Note: the PDK is modified. The flow below ran on IHP SG13G2 with a modified .lib file, in which the cells' delays, pin capacitances and power were randomly rescaled. The results are therefore not those of the original IHP SG13G2. The other PDK files (.lef, .gds, wire RC) are unchanged.

File: src/rtl/ctrl_decode_unit.sv
// ctrl_decode_unit: ARM-style instruction decoder with condition evaluation, CPSR flag register and one-slot branch squash.
// Revision 1.0 - initial release.
`default_nettype none

module ctrl_decode_unit (
  input  logic        clk,
  input  logic        reset,
  input  logic [31:0] instr,
  input  logic [3:0]  flags_wd,
  output logic [3:0]  alu_op,
  output logic [3:0]  rn,
  output logic [3:0]  rd,
  output logic [3:0]  cpsr_we,
  output logic        reg_we,
  output logic        mem_we,
  output logic        ib,
  output logic [31:0] bv,
  output logic        bl,
  output logic [31:0] cpsr,
  output logic        branch_pending
);

  logic [3:0] flags_q;
  logic       n_f, z_f, c_f, v_f;
  logic       cond_pass;
  logic       squash;
  logic [3:0] cpsr_we_raw;
  logic       reg_we_raw, mem_we_raw, ib_raw, bl_raw;
  logic [3:0] dp_op;

  assign {n_f, z_f, c_f, v_f} = flags_q;
  assign dp_op = instr[24:21];

  always_comb begin
    cond_pass = 1'b0;
    case (instr[31:28])
      4'b0000: cond_pass = z_f;
      4'b0001: cond_pass = ~z_f;
      4'b0010: cond_pass = c_f;
      4'b0011: cond_pass = ~c_f;
      4'b0100: cond_pass = n_f;
      4'b0101: cond_pass = ~n_f;
      4'b0110: cond_pass = v_f;
      4'b0111: cond_pass = ~v_f;
      4'b1000: cond_pass = c_f & ~z_f;
      4'b1001: cond_pass = ~c_f | z_f;
      4'b1010: cond_pass = (n_f == v_f);
      4'b1011: cond_pass = (n_f != v_f);
      4'b1100: cond_pass = ~z_f & (n_f == v_f);
      4'b1101: cond_pass = z_f | (n_f != v_f);
      4'b1110: cond_pass = 1'b1;
      default: cond_pass = 1'b0;
    endcase
  end

  // The slot after a taken branch is squashed regardless of its condition.
  assign squash = ~cond_pass | branch_pending;

  always_comb begin
    alu_op      = 4'b0000;
    rn          = instr[19:16];
    rd          = instr[15:12];
    cpsr_we_raw = 4'b0000;
    reg_we_raw  = 1'b0;
    mem_we_raw  = 1'b0;
    ib_raw      = 1'b0;
    bl_raw      = 1'b0;
    bv          = 32'd0;
    if (instr[27:26] == 2'b00) begin
      alu_op     = dp_op;
      reg_we_raw = (dp_op[3:2] != 2'b10);
      // Compare/test opcodes always update flags; others only with S set.
      if (instr[20] || dp_op[3:2] == 2'b10) begin
        if ((dp_op >= 4'b0010 && dp_op <= 4'b0111) || dp_op == 4'b1010 || dp_op == 4'b1011)
          cpsr_we_raw = 4'b1111;
        else
          cpsr_we_raw = 4'b1100;
      end
    end else if (instr[27:26] == 2'b01) begin
      alu_op     = instr[23] ? 4'b0100 : 4'b0010;
      reg_we_raw = instr[20];
      mem_we_raw = ~instr[20];
    end else if (instr[27:25] == 3'b101) begin
      ib_raw = 1'b1;
      bl_raw = instr[24];
      bv     = {{6{instr[23]}}, instr[23:0], 2'b00};
      if (instr[24]) begin
        rd         = 4'd14;
        reg_we_raw = 1'b1;
      end
    end
  end

  assign cpsr_we = squash ? 4'b0000 : cpsr_we_raw;
  assign reg_we  = reg_we_raw & ~squash;
  assign mem_we  = mem_we_raw & ~squash;
  assign ib      = ib_raw & ~squash;
  assign bl      = bl_raw & ~squash;

  always_ff @(posedge clk) begin
    if (reset) begin
      flags_q        <= 4'b0000;
      branch_pending <= 1'b0;
    end else begin
      for (int i = 0; i < 4; i++) begin
        if (cpsr_we[i]) flags_q[i] <= flags_wd[i];
      end
      branch_pending <= ib;
    end
  end

  assign cpsr = {flags_q, 28'd0};

endmodule

`default_nettype wire

File: config.mk
export PLATFORM = ihp-sg13g2
export DESIGN_NAME = ctrl_decode_unit
export DESIGN_NICKNAME = d
export VERILOG_FILES = /design/src/rtl/ctrl_decode_unit.sv
export SDC_FILE = /design/constraint.sdc
export NUM_CORES = 1
export LEC_CHECK = 0
export ABC_AREA = 1
export ABC_CLOCK_PERIOD_IN_PS = 900
export BUFFER_PORTS_ARGS = -buffer_cell sg13g2_buf_2
export CELL_PAD_IN_SITES_DETAIL_PLACEMENT = 0
export CELL_PAD_IN_SITES_GLOBAL_PLACEMENT = 1
export CORE_MARGIN = 30
export CORE_UTILIZATION = 21
export DETAILED_ROUTE_END_ITERATION = 10
export GPL_TIMING_DRIVEN = 0
export LIB_FILES = /design/modified/sg13g2_stdcell_typ_1p20V_25C.lib
export PLACE_DENSITY_LB_ADDON = 0.12
export REMOVE_ABC_BUFFERS = 1
export SYNTH_ARGS = -nofsm -noshare
export SYNTH_HDL_FRONTEND = slang
export SYNTH_SLANG_ARGS = --single-unit
File: constraint.sdc
create_clock -name clk -period 0.9 [get_ports clk]
set_input_delay 0.045 -clock clk [delete_from_list [all_inputs] [get_ports clk]]
set_output_delay 0.045 -clock clk [all_outputs]
set_load 0.01 [all_outputs]
File: ihp-sg13g2_excerpts/config.mk
# From ihp-sg13g2/config.mk (excerpt)
# The design's config.mk overrides what is set with ?=.
export DONT_USE_CELLS += \
sg13g2_lgcp_1 \
sg13g2_sighold \
sg13g2_slgcp_1 \
sg13g2_dfrbp_2
export MIN_ROUTING_LAYER    ?= Metal2
export MAX_ROUTING_LAYER    ?= Metal5
File: ihp-sg13g2_excerpts/tech.lef
# From ihp-sg13g2/lef/sg13g2_tech.lef (excerpt)
LAYER Metal1
  TYPE ROUTING ;
  DIRECTION HORIZONTAL ;
  PITCH 0.42 ;
  WIDTH 0.16 ;
END Metal1
LAYER Metal2
  TYPE ROUTING ;
  DIRECTION VERTICAL ;
  PITCH 0.48 ;
  WIDTH 0.20 ;
END Metal2
LAYER Metal3
  TYPE ROUTING ;
  DIRECTION HORIZONTAL ;
  PITCH 0.42 ;
  WIDTH 0.20 ;
END Metal3
LAYER Metal4
  TYPE ROUTING ;
  DIRECTION VERTICAL ;
  PITCH 0.48 ;
  WIDTH 0.20 ;
END Metal4
LAYER Metal5
  TYPE ROUTING ;
  DIRECTION HORIZONTAL ;
  PITCH 0.42 ;
  WIDTH 0.20 ;
END Metal5
# From ihp-sg13g2/lef/sg13g2_stdcell.lef (excerpt)
SITE CoreSite
  CLASS CORE ;
  SIZE 0.48 BY 3.78 ;
END CoreSite
File: ihp-sg13g2_excerpts/setRC.tcl
# From ihp-sg13g2/setRC.tcl (excerpt)
# kohm/um and pF/um, for estimates until the routed wires are extracted.
set_layer_rc -layer Metal2 -resistance 2.53519E-03 -capacitance 1.69121E-04
set_layer_rc -layer Metal3 -resistance 1.54329E-03 -capacitance 1.82832E-04
set_layer_rc -layer Metal4 -resistance 6.31424E-04 -capacitance 1.66454E-04
set_layer_rc -layer Metal5 -resistance 6.84051E-04 -capacitance 8.57431E-05
set_wire_rc -signal -resistance 2.07259E-03 -capacitance 1.73072E-04
set_wire_rc -clock -resistance 2.48603E-03 -capacitance 1.44812E-04
File: ihp-sg13g2_excerpts/modified/cells.lib
/* modified .lib: these are not the original PDK's values */
/* Excerpt of the modified library that the flow read. It holds, for a selection of cell families,
   the type with the most total area after synthesis (run 1). Some cells of the worst setup path
   after layout (run 1) are included. Some of that path's arcs have their delay table, with only the
   index points near the path's slews and loads. The other tables are samples, cut to their first
   index points. Other cells, attributes and tables are omitted. */
/* /design/modified/sg13g2_stdcell_typ_1p20V_25C.lib (modified) */
library (sg13g2_stdcell_typ_1p20V_25C) {
  delay_model : table_lookup;
  capacitive_load_unit (1,pf);
  leakage_power_unit : "1pW";
  time_unit : "1ns";
  voltage_unit : "1V";
  input_threshold_pct_fall : 50;
  input_threshold_pct_rise : 50;
  nom_voltage : 1.2;
  output_threshold_pct_fall : 50;
  output_threshold_pct_rise : 50;
  slew_lower_threshold_pct_fall : 20;
  slew_lower_threshold_pct_rise : 20;
  slew_upper_threshold_pct_fall : 80;
  slew_upper_threshold_pct_rise : 80;
  power_lut_template (POWER_7x7ds1) {
    variable_1 : input_transition_time;
    variable_2 : total_output_net_capacitance;
  }
  lu_table_template (TIMING_DELAY_7x7ds1) {
    variable_1 : input_net_transition;
    variable_2 : total_output_net_capacitance;
  }
  power_lut_template (passive_POWER_7x1ds1) {
    variable_1 : input_transition_time;
  }
  cell (sg13g2_a21o_1) {
    area : 12.7008;
    cell_leakage_power : 144.049;
    pin (X) {
      direction : "output";
      function : "((A1*A2)+B1)";
      timing () {
        related_pin : "A1";
        timing_sense : positive_unate;
        timing_type : combinational;
        cell_rise (TIMING_DELAY_7x7ds1) {
          index_1 ("0.0186, 0.0966, 0.174");
          index_2 ("0.001, 0.0234");
          values ( \
            "0.0759226, 0.142372", \
            "0.109644, 0.176211", \
            "0.133543, 0.201166" \
          );
        }
      }
    }
    pin (A1) {
      direction : "input";
      capacitance : 0.0033698;
      rise_capacitance : 0.00336038;
      fall_capacitance : 0.00337924;
    }
    pin (A2) {
      direction : "input";
      capacitance : 0.0034811;
      rise_capacitance : 0.00353572;
      fall_capacitance : 0.00342647;
    }
    pin (B1) {
      direction : "input";
      capacitance : 0.00326322;
      rise_capacitance : 0.00334299;
      fall_capacitance : 0.00318346;
    }
  }
  cell (sg13g2_buf_1) {
    area : 7.2576;
    cell_leakage_power : 143.412;
    pin (X) {
      direction : "output";
      function : "A";
      timing () {
        related_pin : "A";
        timing_sense : positive_unate;
        timing_type : combinational;
        cell_rise (TIMING_DELAY_7x7ds1) {
          index_1 ("0.0186, 0.0966, 0.174");
          index_2 ("0.001, 0.0234, 0.039");
          values ( \
            "0.0427428, 0.0991709, 0.136646", \
            "0.0713579, 0.128336, 0.165872", \
            "0.0892577, 0.14687, 0.184335" \
          );
        }
      }
      internal_power () {
        related_pin : "A";
        rise_power (POWER_7x7ds1) {
          index_1 ("0.0186, 0.0966, 0.174");
          index_2 ("0.001, 0.0234, 0.039");
          values ( \
            "0.00611443, 0.00655313, 0.00654186", \
            "0.00582406, 0.00618365, 0.00626582", \
            "0.00586471, 0.0061285, 0.00613772" \
          );
        }
      }
    }
    pin (A) {
      direction : "input";
      capacitance : 0.00337245;
      rise_capacitance : 0.00341617;
      fall_capacitance : 0.00332873;
    }
  }
  cell (sg13g2_dfrbpq_1) {
    area : 48.9888;
    cell_leakage_power : 459.464;
    pin (Q) {
      direction : "output";
      function : "IQ";
    }
    pin (CLK) {
      direction : "input";
      capacitance : 0.0034898;
      rise_capacitance : 0.00374138;
      fall_capacitance : 0.00319628;
      internal_power () {
        rise_power (passive_POWER_7x1ds1) {
          index_1 ("0.0186, 0.0966, 0.174");
          values ( \
            "0.0125934, 0.012153, 0.0121831" \
          );
        }
      }
    }
    pin (D) {
      direction : "input";
      capacitance : 0.00178872;
      rise_capacitance : 0.00177601;
      fall_capacitance : 0.00180145;
    }
    pin (RESET_B) {
      direction : "input";
      capacitance : 0.00640919;
      rise_capacitance : 0.0064217;
      fall_capacitance : 0.00639876;
    }
    ff (IQ,IQN) {
      clear : "RESET_B'";
      clocked_on : "CLK";
      next_state : "D";
    }
  }
  cell (sg13g2_dfrbpq_2) {
    area : 50.8032;
    pin (Q) {
      direction : "output";
      function : "IQ";
      timing () {
        related_pin : "CLK";
        timing_sense : non_unate;
        timing_type : rising_edge;
        cell_rise (TIMING_DELAY_7x7ds1) {
          index_1 ("0.0186, 0.0966");
          index_2 ("0.001, 0.0468");
          values ( \
            "0.144032, 0.205751", \
            "0.176324, 0.238035" \
          );
        }
      }
    }
    pin (CLK) {
      direction : "input";
      capacitance : 0.00350162;
      rise_capacitance : 0.00375363;
      fall_capacitance : 0.00320759;
    }
    pin (D) {
      direction : "input";
      capacitance : 0.00179333;
      rise_capacitance : 0.0017808;
      fall_capacitance : 0.00180588;
    }
    pin (RESET_B) {
      direction : "input";
      capacitance : 0.00646471;
      rise_capacitance : 0.00647776;
      fall_capacitance : 0.00645383;
    }
    ff (IQ,IQN) {
      clear : "RESET_B'";
      clocked_on : "CLK";
      next_state : "D";
    }
  }
  cell (sg13g2_inv_1) {
    area : 5.4432;
    cell_leakage_power : 78.124;
    pin (Y) {
      direction : "output";
      function : "!(A)";
    }
    pin (A) {
      direction : "input";
      capacitance : 0.00358431;
      rise_capacitance : 0.003649;
      fall_capacitance : 0.00351964;
    }
  }
  cell (sg13g2_inv_2) {
    area : 7.2576;
    pin (Y) {
      direction : "output";
      function : "!(A)";
      timing () {
        related_pin : "A";
        timing_sense : negative_unate;
        timing_type : combinational;
        cell_fall (TIMING_DELAY_7x7ds1) {
          index_1 ("0.0186, 0.0966");
          index_2 ("0.001, 0.0468");
          values ( \
            "0.0166107, 0.0688002", \
            "0.0328494, 0.112559" \
          );
        }
      }
    }
    pin (A) {
      direction : "input";
      capacitance : 0.0070936;
      rise_capacitance : 0.0072205;
      fall_capacitance : 0.00696669;
    }
  }
  cell (sg13g2_nand2_1) {
    area : 7.2576;
    cell_leakage_power : 78.8082;
    pin (Y) {
      direction : "output";
      function : "!(A*B)";
      timing () {
        related_pin : "A";
        timing_sense : negative_unate;
        timing_type : combinational;
        cell_fall (TIMING_DELAY_7x7ds1) {
          index_1 ("0.0186, 0.0966");
          index_2 ("0.001, 0.0234, 0.039");
          values ( \
            "0.0171851, 0.0707609, 0.107093", \
            "0.0301708, 0.0943914, 0.131201" \
          );
        }
      }
      internal_power () {
        related_pin : "B";
        rise_power (POWER_7x7ds1) {
          index_1 ("0.0186, 0.0966, 0.174");
          index_2 ("0.001, 0.0234");
          values ( \
            "0.0017647, 0.00189817", \
            "0.00162669, 0.00177502", \
            "0.00173194, 0.00171923" \
          );
        }
      }
    }
    pin (A) {
      direction : "input";
      capacitance : 0.00438661;
      rise_capacitance : 0.00445001;
      fall_capacitance : 0.00432321;
    }
    pin (B) {
      direction : "input";
      capacitance : 0.00452674;
      rise_capacitance : 0.00470597;
      fall_capacitance : 0.0043475;
    }
  }
  cell (sg13g2_nor2b_1) {
    area : 9.072;
    cell_leakage_power : 122.443;
    pin (Y) {
      direction : "output";
      function : "!(A+!B_N)";
      timing () {
        related_pin : "A";
        timing_sense : negative_unate;
        timing_type : combinational;
        cell_rise (TIMING_DELAY_7x7ds1) {
          index_1 ("0.0186, 0.0966, 0.174");
          index_2 ("0.001, 0.0234, 0.039");
          values ( \
            "0.035322, 0.168088, 0.258256", \
            "0.0582541, 0.20336, 0.293643", \
            "0.0706163, 0.236802, 0.328509" \
          );
        }
      }
    }
    pin (A) {
      direction : "input";
      capacitance : 0.00306965;
      rise_capacitance : 0.00314725;
      fall_capacitance : 0.00299206;
    }
    pin (B_N) {
      direction : "input";
      capacitance : 0.00237923;
      rise_capacitance : 0.00241094;
      fall_capacitance : 0.00234753;
    }
  }
  cell (sg13g2_o21ai_1) {
    area : 9.072;
    cell_leakage_power : 239.35;
    pin (Y) {
      direction : "output";
      function : "!((A1+A2)*B1)";
      timing () {
        related_pin : "A1";
        timing_sense : negative_unate;
        timing_type : combinational;
        cell_rise (TIMING_DELAY_7x7ds1) {
          index_1 ("0.0186, 0.0966, 0.174");
          index_2 ("0.001, 0.0234, 0.039");
          values ( \
            "0.0655047, 0.219154, 0.324364", \
            "0.0934413, 0.250911, 0.356399", \
            "0.111606, 0.27809, 0.383963" \
          );
        }
      }
    }
    pin (A1) {
      direction : "input";
      capacitance : 0.00394471;
      rise_capacitance : 0.00405309;
      fall_capacitance : 0.00383634;
    }
    pin (A2) {
      direction : "input";
      capacitance : 0.0039085;
      rise_capacitance : 0.00412722;
      fall_capacitance : 0.00368978;
    }
    pin (B1) {
      direction : "input";
      capacitance : 0.00375527;
      rise_capacitance : 0.00386056;
      fall_capacitance : 0.00364998;
    }
  }
  cell (sg13g2_tiehi) {
    area : 7.2576;
    cell_leakage_power : 111.487;
    pin (L_HI) {
      direction : "output";
      function : "1";
    }
  }
}
(results with the modified .lib)
# == The excerpt's cells in the synthesized netlist (run 1) ==
# synth_cell_usage
lib_cell,n,total_area_um2
buf_1,44,319.3
nand2_1,40,290.3
dfrbpq_1,5,244.9
nor2b_1,18,163.3
inv_1,29,157.9
inv_2,4,29.0
o21ai_1,2,18.1
a21o_1,1,12.7
tiehi,1,7.3
other types (8),36,326.6
all cells,180,1569.5

# == Worst setup path after layout (run 1), arc by arc ==
# Loads are pin plus wire capacitance. Wire resistance can move a delay away from a plain table lookup.
# layout_path_start
kind,register to output
launch_clk_at_ns,0.1380
# layout_path_arcs
lib_cell,pins,edges,input_wire_delay_ns,in_slew_ns,load_cap_pF,cell_delay_ns,out_arrival_ns
dfrbpq_2,CLK->Q,rise->rise,0.0000,0.0264,0.0229,0.1767,0.3147
inv_2,A->Y,rise->fall,0.0001,0.0501,0.0130,0.0397,0.3546
nand2b_2,B->Y,fall->rise,0.0001,0.0291,0.0173,0.0270,0.3816
nand2_1,A->Y,rise->fall,0.0001,0.0292,0.0050,0.0287,0.4104
nand2_1,A->Y,fall->rise,0.0000,0.0238,0.0054,0.0210,0.4315
nand3_1,A->Y,rise->fall,0.0000,0.0221,0.0051,0.0400,0.4715
nand2_1,A->Y,fall->rise,0.0000,0.0376,0.0054,0.0237,0.4952
nand2_1,A->Y,rise->fall,0.0000,0.0217,0.0047,0.0267,0.5219
nand2b_1,A_N->Y,fall->fall,0.0000,0.0222,0.0091,0.0563,0.5783
nand2_2,A->Y,fall->rise,0.0000,0.0368,0.0169,0.0282,0.6065
nand2_2,A->Y,rise->fall,0.0003,0.0276,0.0146,0.0346,0.6414
inv_4,A->Y,fall->rise,0.0001,0.0328,0.0414,0.0489,0.6904
buf_1,A->X,rise->rise,0.0001,0.0483,0.0050,0.0638,0.7543
nand2_1,A->Y,rise->fall,0.0000,0.0265,0.0078,0.0350,0.7893
inv_2,A->Y,fall->rise,0.0000,0.0314,0.0049,0.0254,0.8148
buf_2,A->X,rise->rise,0.0000,0.0188,0.0195,0.0725,0.8873
# layout_capture
arrival_ns,0.8878
t_required_ns,0.8550
path_slack_ns,-0.0328

(results with the modified .lib)
==> results.tsv, run 1 <==
stage	metric	value	unit
outcome	status	finished, violations left	
outcome	failing checks	setup timing	
clocking	hold_buf cts	0	
power	pwr dens	364	mW/mm^2
power	Total Power	0.954	mW
die	die span in x	146	um
synthesis	syn avg cell area	8.72	sq um
clocking	CTS sink cnt	5	
power	maximum vdd drop	0.00572	V
final_layout	proportion of layout cells with a drive suffix above 1	46.9	%
critical_path	crit end category	output port	
clocking	H-tree lvl count	1	
global_route	vias in the first global route	1169	
drt	drc violations	0	
timing	Layout Skew	3.38	ps
critical_path	Max Fanout on Critical Path	6	
place	worst slack, placed	-18.4	ps
drt	Metal2 WL	4970	um
timing	Fin Setup TNS	-66.9	ps
timing	RSZ-0062 raised after global routing	true	
drt	Metal3 WL post-DR	2480	um
place	HPWL after DPL	6880	um
synthesis	Mapped Cells	180	
drt	Post-Route WL	7470	um
global_route	largest net degree at the start of global routing	9	
die	die footprint	0.0214	sq mm
timing	Max Freq	1.07	GHz
timing	Slew headroom	93.8	%
final_layout	Finished Layout Cells	277	
global_route	gr ovfl total	0	
worst_hold_path	Hold Path Class	in2reg	
global_route	GRT Overall Usage	4.56	%
die	chip height	146	um
drt	highest metal used	Metal4	
die	io pins	123	
critical_path	critical setup path kind	reg2out	
clocking	CTS Buf Count	3	
drt	via count	1055	
power	Leak	524	nW
synthesis	Post-Syn Area	0.00157	sq mm
final_layout	ANT cells	0	
final_layout	Area growth syn-to-layout	66.8	%
synthesis	Yosys warning total	1	
synthesis	flops & latches, synth	5	
clocking	root buffer cell	buf_4	
job	Max-cap violations	0	
drt	initial DRC count	54	
clocking	clock slew at reported path FFs	30	ps
timing	final slew viol count	0	
timing	final setup fails	3	
final_layout	Layout Nets	316	
critical_path	Startpoint Class	flip-flop	
drt	vias per inst	3.81	
global_route	global-route wire length before repair	10100	um
drt	mean routed wirelength per cell	27.0	um
timing	final period utilization	104	%
die	row count	22	
timing	Final Hold Fails	0	
place	input/output buffers	92	
timing	Tightest Pin Transition	156	ps
synthesis	Synth cell types	17	
clocking	CTS tree	done	
timing	post-route setup slack	-32.8	ps
critical_path	CP arrival	890	ps
critical_path	CP required	850	ps
drt	Antenna Nets Post-Route	0	
timing	final hold slack	73.1	ps
place	gpl congestion	0.578	
timing	max-fanout violation count	0	
timing	min Tclk post-route	933	ps
drt	First-pass DRT Iterations	4	
clocking	Worst-Skew Late Latency	140	ps
die	Core ar.	0.00715	sq mm
global_route	initial antenna violation count	0	
place	post-placement cell count	265	
drt	Metal4 wire length	19	um
die	Well Taps	0	
die	Initial Util	22.0	%
clocking	Longest Clk Path Bufs	2	
synthesis	post-synthesis sequential area ratio	15.6	%
[flip-flops by register name, summed over array words and instances (netlist names)]
register and flops:
branch_pending 1, flags_q 4
[layout make-up]
| type | count | area (sq um) |
|---|---|---|
| clock buffer | 3 | 43.5 |
| clock inverter | 1 | 5.44 |
| fill | 532 | 4530 |
| inverter | 33 | 216 |
| multi-input combinational | 96 | 864 |
| sequential | 5 | 252 |
| tie | 35 | 254 |
| timing repair buffer | 104 | 983 |
[worst max-delay path, stage by stage, from the launching register on]
cell	delay (ps)
dfrbpq_2	180
inv_2	40
nand2b_2	30
nand2_1	30
nand2_1	20
nand3_1	40
nand2_1	20
nand2_1	30
nand2b_1	60
nand2_2	30
nand2_2	30
inv_4	50
buf_1	60
nand2_1	30
inv_2	30
buf_2	70
[metrics by stage]
step / area, sq um / utilization [%]
floorplan: 1490 / -
global placement: 2320 / 32.5
CTS: 2490 / 34.8
detailed placement: 2350 / 32.9
finish: 2620 / 36.6
global route: 2620 / 36.6
[repair_timing]
item                       4_1_cts  5_1_grt
pin swaps                        0        4
gates resized for setup         11       27
setup endpoints to repair       12       20
setup buffers                    8        0
[cells in the mapped netlist]
master	count	area (sq um)
inv_2	4	29.0
nand3_1	12	109
nand3b_1	4	50.8
nand2b_1	5	45.4
dfrbpq_1	5	245
buf_1	44	319
nor3_1	1	9.07
a21o_1	1	12.7
tielo	1	7.26
nor2_2	1	10.9
nand4_1	2	21.8
o21ai_1	2	18.1
nand2_1	40	290
nor2b_1	18	163
tiehi	1	7.26
nor2_1	10	72.6
inv_1	29	158
[placed cells by master (no fill, tap or decap), types with 5 or more instances in the layout]
cell     instances
buf_1           10
buf_2           90
inv_1           22
inv_2            8
nand2_1         30
nand2_2         10
nand3_1         12
nor2_1           5
nor2_2           6
nor2b_1         18
tiehi            5
tielo           30
[cells by family (layout without fill, tap and decap cells)]
group                  Yosys count  after routing  share of synthesized area [%]
AOI/OAI and AO/OA                3              3                           1.97
other                            2             35                          0.925
and+or+nand+nor                 93             93                           49.2
buffers and inverters           77            141                           32.3
DFF                              5              5                           15.6
[layer usage]
metal	GRT usage, %	vias up
Metal3	5.75	2
Metal4	0	0
Metal2	13.4	399
Metal5	0	-
Metal1	-	654
[report_power, final]
| part | internal (mW) | switching, mW |
|---|---|---|
| Clock | 0.133 | 0.0775 |
| Combinational | 0.160 | 0.219 |
| Sequential | 0.358 | 0.00565 |
[path summary, 6_finish.rpt]
kind | cells after the start | end | slack [ps] | from
setup / recovery | 15 | reg_we | -30 | flags_q[0]$_SDFFE_PP0P_
hold / removal | 3 | flags_q[0]$_SDFFE_PP0P_ | 70 | flags_wd[0]
setup reg to reg | 14 | flags_q[1]$_SDFFE_PP0P_ | 30 | flags_q[0]$_SDFFE_PP0P_
hold reg to reg | 4 | flags_q[2]$_SDFFE_PP0P_ | 310 | flags_q[2]$_SDFFE_PP0P_
Note: power is estimated with default switching activity, not from simulation.
==> run 2, diff against run 1 <==
--- a/config.mk
+++ b/config.mk
@@ -10,7 +10,6 @@
 export BUFFER_PORTS_ARGS = -buffer_cell sg13g2_buf_2
 export CELL_PAD_IN_SITES_DETAIL_PLACEMENT = 0
 export CELL_PAD_IN_SITES_GLOBAL_PLACEMENT = 1
-export CORE_MARGIN = 30
 export CORE_UTILIZATION = 21
 export DETAILED_ROUTE_END_ITERATION = 10
 export GPL_TIMING_DRIVEN = 0
(results with the modified .lib)
==> run 2 against run 1 <==
  * The run still ends with setup timing unresolved
  * Cell count unchanged
  * Clock-buffer cell count stayed put
  * Critical path depth stayed put
  * Register-to-register slack about the same
  * Largest cell class unchanged
  * Sequential power hardly changed
  * Wire length down 23%
  * Setup slack gained 9.3 ps
==> results.tsv, run 2 (synthesis results as in run 1) <==
stage	metric	value	unit
clocking	CTS tree	done	
global_route	GRT Overall Usage	4.95	%
critical_path	CP required	850	ps
worst_hold_path	Hold Path Class	in2reg	
global_route	global-route wire length before repair	8020	um
drt	Metal3 WL post-DR	2010	um
final_layout	Area growth syn-to-layout	62.7	%
clocking	Worst-Skew Late Latency	140	ps
die	die span in x	121	um
final_layout	# fillers	555	
die	Core ar.	0.00715	sq mm
final_layout	Finished Layout Cells	277	
final_layout	max FFs per register	4	
final_layout	ANT cells	0	
critical_path	Max Fanout on Critical Path	5	
place	gpl congestion	0.562	
clocking	root buffer cell	buf_4	
drt	vias per inst	3.92	
critical_path	most used cell, CP	nand2_2	
timing	RSZ-0062 raised after global routing	true	
timing	Final Hold Fails	0	
final_layout	most common cell after layout, fill and taps aside	buf_2	
timing	Layout Skew	1.44	ps
timing	Slew headroom	93.5	%
timing	max-fanout violation count	0	
job	Max-cap violations	0	
final_layout	Layout Nets	316	
global_route	largest net degree at the start of global routing	9	
drt	mean routed wirelength per cell	20.9	um
clocking	Longest Clk Path Bufs	2	
critical_path	critical setup path kind	reg2out	
timing	Max Freq	1.08	GHz
die	row count	22	
final_layout	biggest regs	flags_q x4, branch_pending x1	
final_layout	largest reg by FF count	flags_q	
clocking	clock slew at reported path FFs	30	ps
die	io pins	123	
critical_path	CP cell instances	inv_2 -> nand2b_2 -> nand2_2 -> nand2_2 -> nand3_1 -> nand2_1 -> nand2_1 -> nand2b_1 -> nand2_2 -> nand2_2 -> inv_4 -> buf_1 -> nand2_1 -> inv_2 -> buf_2	
place	input/output buffers	92	
timing	Tightest Pin Transition	162	ps
timing	min Tclk post-route	923	ps
timing	post-route setup slack	-23.5	ps
clocking	CTS sink cnt	5	
drt	First-pass DRT Iterations	4	
global_route	gr ovfl total	0	
die	Well Taps	0	
power	Leak	525	nW
outcome	status	finished, violations left	
place	HPWL after DPL	5260	um
drt	Metal4 wire length	1	um
drt	drc violations	0	
timing	final period utilization	103	%
critical_path	Startpoint Class	flip-flop	
critical_path	max incr delay on CP	180	ps
die	Initial Util	22.0	%
power	pwr dens	363	mW/mm^2
critical_path	CP arrival	880	ps
outcome	failing checks	setup timing	
die	die footprint	0.0148	sq mm
power	maximum vdd drop	0.00300	V
drt	initial DRC count	46	
critical_path	slowest stage cell, crit path	dfrbpq_2	
drt	Metal2 WL	3780	um
final_layout	footprint of the multi-input gates	867	sq um
timing	final setup fails	3	
clocking	CTS Buf Count	3	
global_route	vias in the first global route	1114	
timing	Fin Setup TNS	-45.8	ps
drt	Antenna Nets Post-Route	0	
timing	final slew viol count	0	
place	post-placement cell count	265	
die	chip height	121	um
drt	via count	1085	
final_layout	register area	250	sq um
final_layout	proportion of layout cells with a drive suffix above 1	46.6	%
drt	Post-Route WL	5780	um
critical_path	crit end category	output port	
clocking	hold_buf cts	0	
clocking	H-tree lvl count	1	
final_layout	most frequent cells in the layout	buf_2 (94), tielo (30), nand2_1 (29)	
global_route	initial antenna violation count	0	
==> run 2: routing by layer <==
layer	GRT usage, %	part of all wire [%]	vias to the layer above
Metal5	0	0	-
Metal4	0	0.017	0
Metal3	6.44	35	2
Metal2	14.3	65	432
Metal1	-	-	651
==> run 2: path summary, 6_finish.rpt <==
kind	cells after the start	startpoint	slack, ps	end
max	15	flags_q[0]$_SDFFE_PP0P_	-20	reg_we
min	3	flags_wd[0]	70	flags_q[0]$_SDFFE_PP0P_
max reg2reg	14	flags_q[0]$_SDFFE_PP0P_	20	flags_q[0]$_SDFFE_PP0P_
min reg2reg	4	flags_q[1]$_SDFFE_PP0P_	310	flags_q[1]$_SDFFE_PP0P_
==> run 2: area by class of cell <==
cell class	instances	share of cell area, %
inverter	33	8.10
clock inverter	1	0.213
timing repair buffer	104	36.2
tie	35	9.95
clock buffer	3	1.71
sequential	5	9.81
multi-input combinational	96	34.0
==> run 2: timing repair <==
action                     CTS  global route
gates cloned                 0             0
setup endpoints to repair   12            20
pin swaps                    0             2
gates resized for setup     14            17
setup buffers                8             1
==> run 2: worst max-delay path, delay by kind of cell, from the launching register on <==
kind,cells,cell delay [ps]
AND/OR/NAND/NOR,10,320
buffers and inverters,5,230
flip-flops,1,180
==> run 2: metrics by stage <==
stage	utilization, %	hold slack, ps	setup WS [ps]	area [sq um]	power (mW)
2_1_floorplan	-	90.0	-75.4	1490	0.524
3_3_place_gp	32.5	206	-294	2320	0.688
3_5_place_dp	32.9	206	-18.1	2350	0.689
4_1_cts	35.0	79.6	-39.8	2500	0.916
5_1_grt	35.7	71.6	-109	2550	0.981
6_report	35.7	71.1	-23.5	2550	0.927
==> run 2: report_power, final <==
part | switching (mW) | internal [mW]
Sequential | 0.00637 | 0.357
Clock | 0.0738 | 0.133
Combinational | 0.207 | 0.150
==> run 3, diff against run 2 <==
--- a/config.mk
+++ b/config.mk
@@ -8,8 +8,10 @@
 export ABC_AREA = 1
 export ABC_CLOCK_PERIOD_IN_PS = 900
 export BUFFER_PORTS_ARGS = -buffer_cell sg13g2_buf_2
+export CAP_MARGIN = 15
 export CELL_PAD_IN_SITES_DETAIL_PLACEMENT = 0
 export CELL_PAD_IN_SITES_GLOBAL_PLACEMENT = 1
+export CORE_MARGIN = 18
 export CORE_UTILIZATION = 21
 export DETAILED_ROUTE_END_ITERATION = 10
 export GPL_TIMING_DRIVEN = 0
(results with the modified .lib)
==> run 3 against run 2 <==
  * The run still ends with setup timing unresolved
  * Global-route usage up 0.32 points
  * Worst hold slack better by 5.6 ps
  * Clock skew about the same
  * Largest cell class unchanged
  * Largest power group unchanged
==> results.tsv, run 3 (synthesis results as in run 1) <==
stage	metric	value	unit
final_layout	most frequent cells in the layout	buf_2 (93), nand2_1 (36), tielo (30)	
clocking	CTS sink cnt	5	
die	Well Taps	0	
timing	Slew headroom	93.5	%
clocking	Longest Clk Path Bufs	2	
final_layout	Layout Nets	314	
outcome	failing checks	setup timing	
timing	final period utilization	102	%
final_layout	biggest regs	flags_q x4, branch_pending x1	
timing	Final Hold Fails	0	
timing	post-route setup slack	-19.7	ps
critical_path	critical setup path kind	reg2out	
clocking	H-tree lvl count	1	
drt	drc violations	0	
timing	max-fanout violation count	0	
critical_path	Startpoint Class	flip-flop	
power	Total Power	0.918	mW
global_route	global-route wire length before repair	8830	um
global_route	gr ovfl total	0	
clocking	Worst-Skew Late Latency	140	ps
final_layout	Area growth syn-to-layout	59.4	%
timing	final setup fails	4	
final_layout	largest reg by FF count	flags_q	
die	io pins	123	
place	HPWL after DPL	5330	um
place	input/output buffers	92	
global_route	initial antenna violation count	0	
critical_path	Max Fanout on Critical Path	5	
drt	Post-Route WL	5910	um
final_layout	register area	252	sq um
timing	final hold slack	76.7	ps
timing	Max Freq	1.09	GHz
job	Max-cap violations	0	
die	die footprint	0.0150	sq mm
timing	RSZ-0062 raised after global routing	true	
worst_hold_path	Hold Path Class	in2reg	
die	chip height	122	um
final_layout	ANT cells	0	
clocking	clock slew at reported path FFs	30	ps
final_layout	proportion of layout cells with a drive suffix above 1	42.9	%
die	die span in x	122	um
die	Initial Util	22.0	%
place	worst slack, placed	-8.33	ps
drt	vias per inst	4.08	
drt	Antenna Nets Post-Route	0	
timing	final slew viol count	0	
timing	Tightest Pin Transition	162	ps
place	placed inst area	0.00235	sq mm
final_layout	max FFs per register	4	
final_layout	final core occ	35.0	%
drt	initial DRC count	54	
die	Core ar.	0.00715	sq mm
critical_path	CP required	850	ps
final_layout	# fillers	535	
timing	min Tclk post-route	920	ps
critical_path	crit end category	output port	
final_layout	footprint of the multi-input gates	827	sq um
outcome	status	finished, violations left	
place	gpl congestion	0.566	
power	Leak	536	nW
global_route	largest net degree at the start of global routing	9	
power	pwr dens	367	mW/mm^2
clocking	CTS tree	done	
global_route	GRT Overall Usage	5.28	%
die	row count	22	
timing	Layout Skew	1.81	ps
drt	First-pass DRT Iterations	4	
clocking	CTS Buf Count	3	
clocking	root buffer cell	buf_4	
power	maximum vdd drop	0.00471	V
drt	mean routed wirelength per cell	21.5	um
final_layout	most common cell after layout, fill and taps aside	buf_2	
drt	via count	1121	
critical_path	CP arrival	870	ps
global_route	vias in the first global route	1139	
final_layout	post-route cell area	0.00250	sq mm
## run 3: where the power goes
group,total (mW),switching (mW),internal [mW]
Sequential,0.363,0.00584,0.358
Clock,0.206,0.0728,0.133
Combinational,0.348,0.201,0.147
## run 3: metal layers
layer	track usage [%]	vias up	routed length, um
Metal2	15.9	466	3860
Metal3	6.50	6	2010
Metal4	0	0	44
Metal1	-	649	-
Metal5	0	-	0
## run 3: area by class of cell
cell class / instances / area share (%)
sequential: 5 / 10.1
inverter: 33 / 8.41
clock buffer: 3 / 1.74
tie: 35 / 10.2
clock inverter: 1 / 0.218
timing repair buffer: 102 / 36.3
multi-input combinational: 96 / 33.1
## run 3: critical path, cell delays in order (launching register included)
cell and delay, ps:
dfrbpq_2 190, nand2_1 70, nand3_1 30, nand3_1 50, nand2_1 20, nand2_1 30, nand2b_1 60, nand2_2 30
nand2_2 40, inv_4 40, buf_1 60, nand2_1 30, inv_2 30, buf_2 70
## run 3: worst paths after layout
kind,from,endpoint,slack [ps],cells after the start
setup / recovery,flags_q[0]$_SDFFE_PP0P_,reg_we,-20,13
hold / removal,flags_wd[0],flags_q[0]$_SDFFE_PP0P_,80,3
setup reg to reg,flags_q[0]$_SDFFE_PP0P_,flags_q[1]$_SDFFE_PP0P_,10,11
hold reg to reg,flags_q[2]$_SDFFE_PP0P_,flags_q[2]$_SDFFE_PP0P_,320,4
## run 3: what timing repair did
item | in CTS | in global routing
hold buffers | 0 | 0
endpoints found under the setup margin | 10 | 20
pin swaps | 0 | 1
hold endpoints to repair | 0 | 0
setup buffers | 6 | 0
gates resized for setup | 13 | 8
## run 3: stage by stage
stage	setup TNS (ps)	instances
after floorplan	-528	169
after global placement	-3150	261
after detailed placement	-20.5	265
after CTS	-172	275
after global routing	-895	275
final	-59.4	275
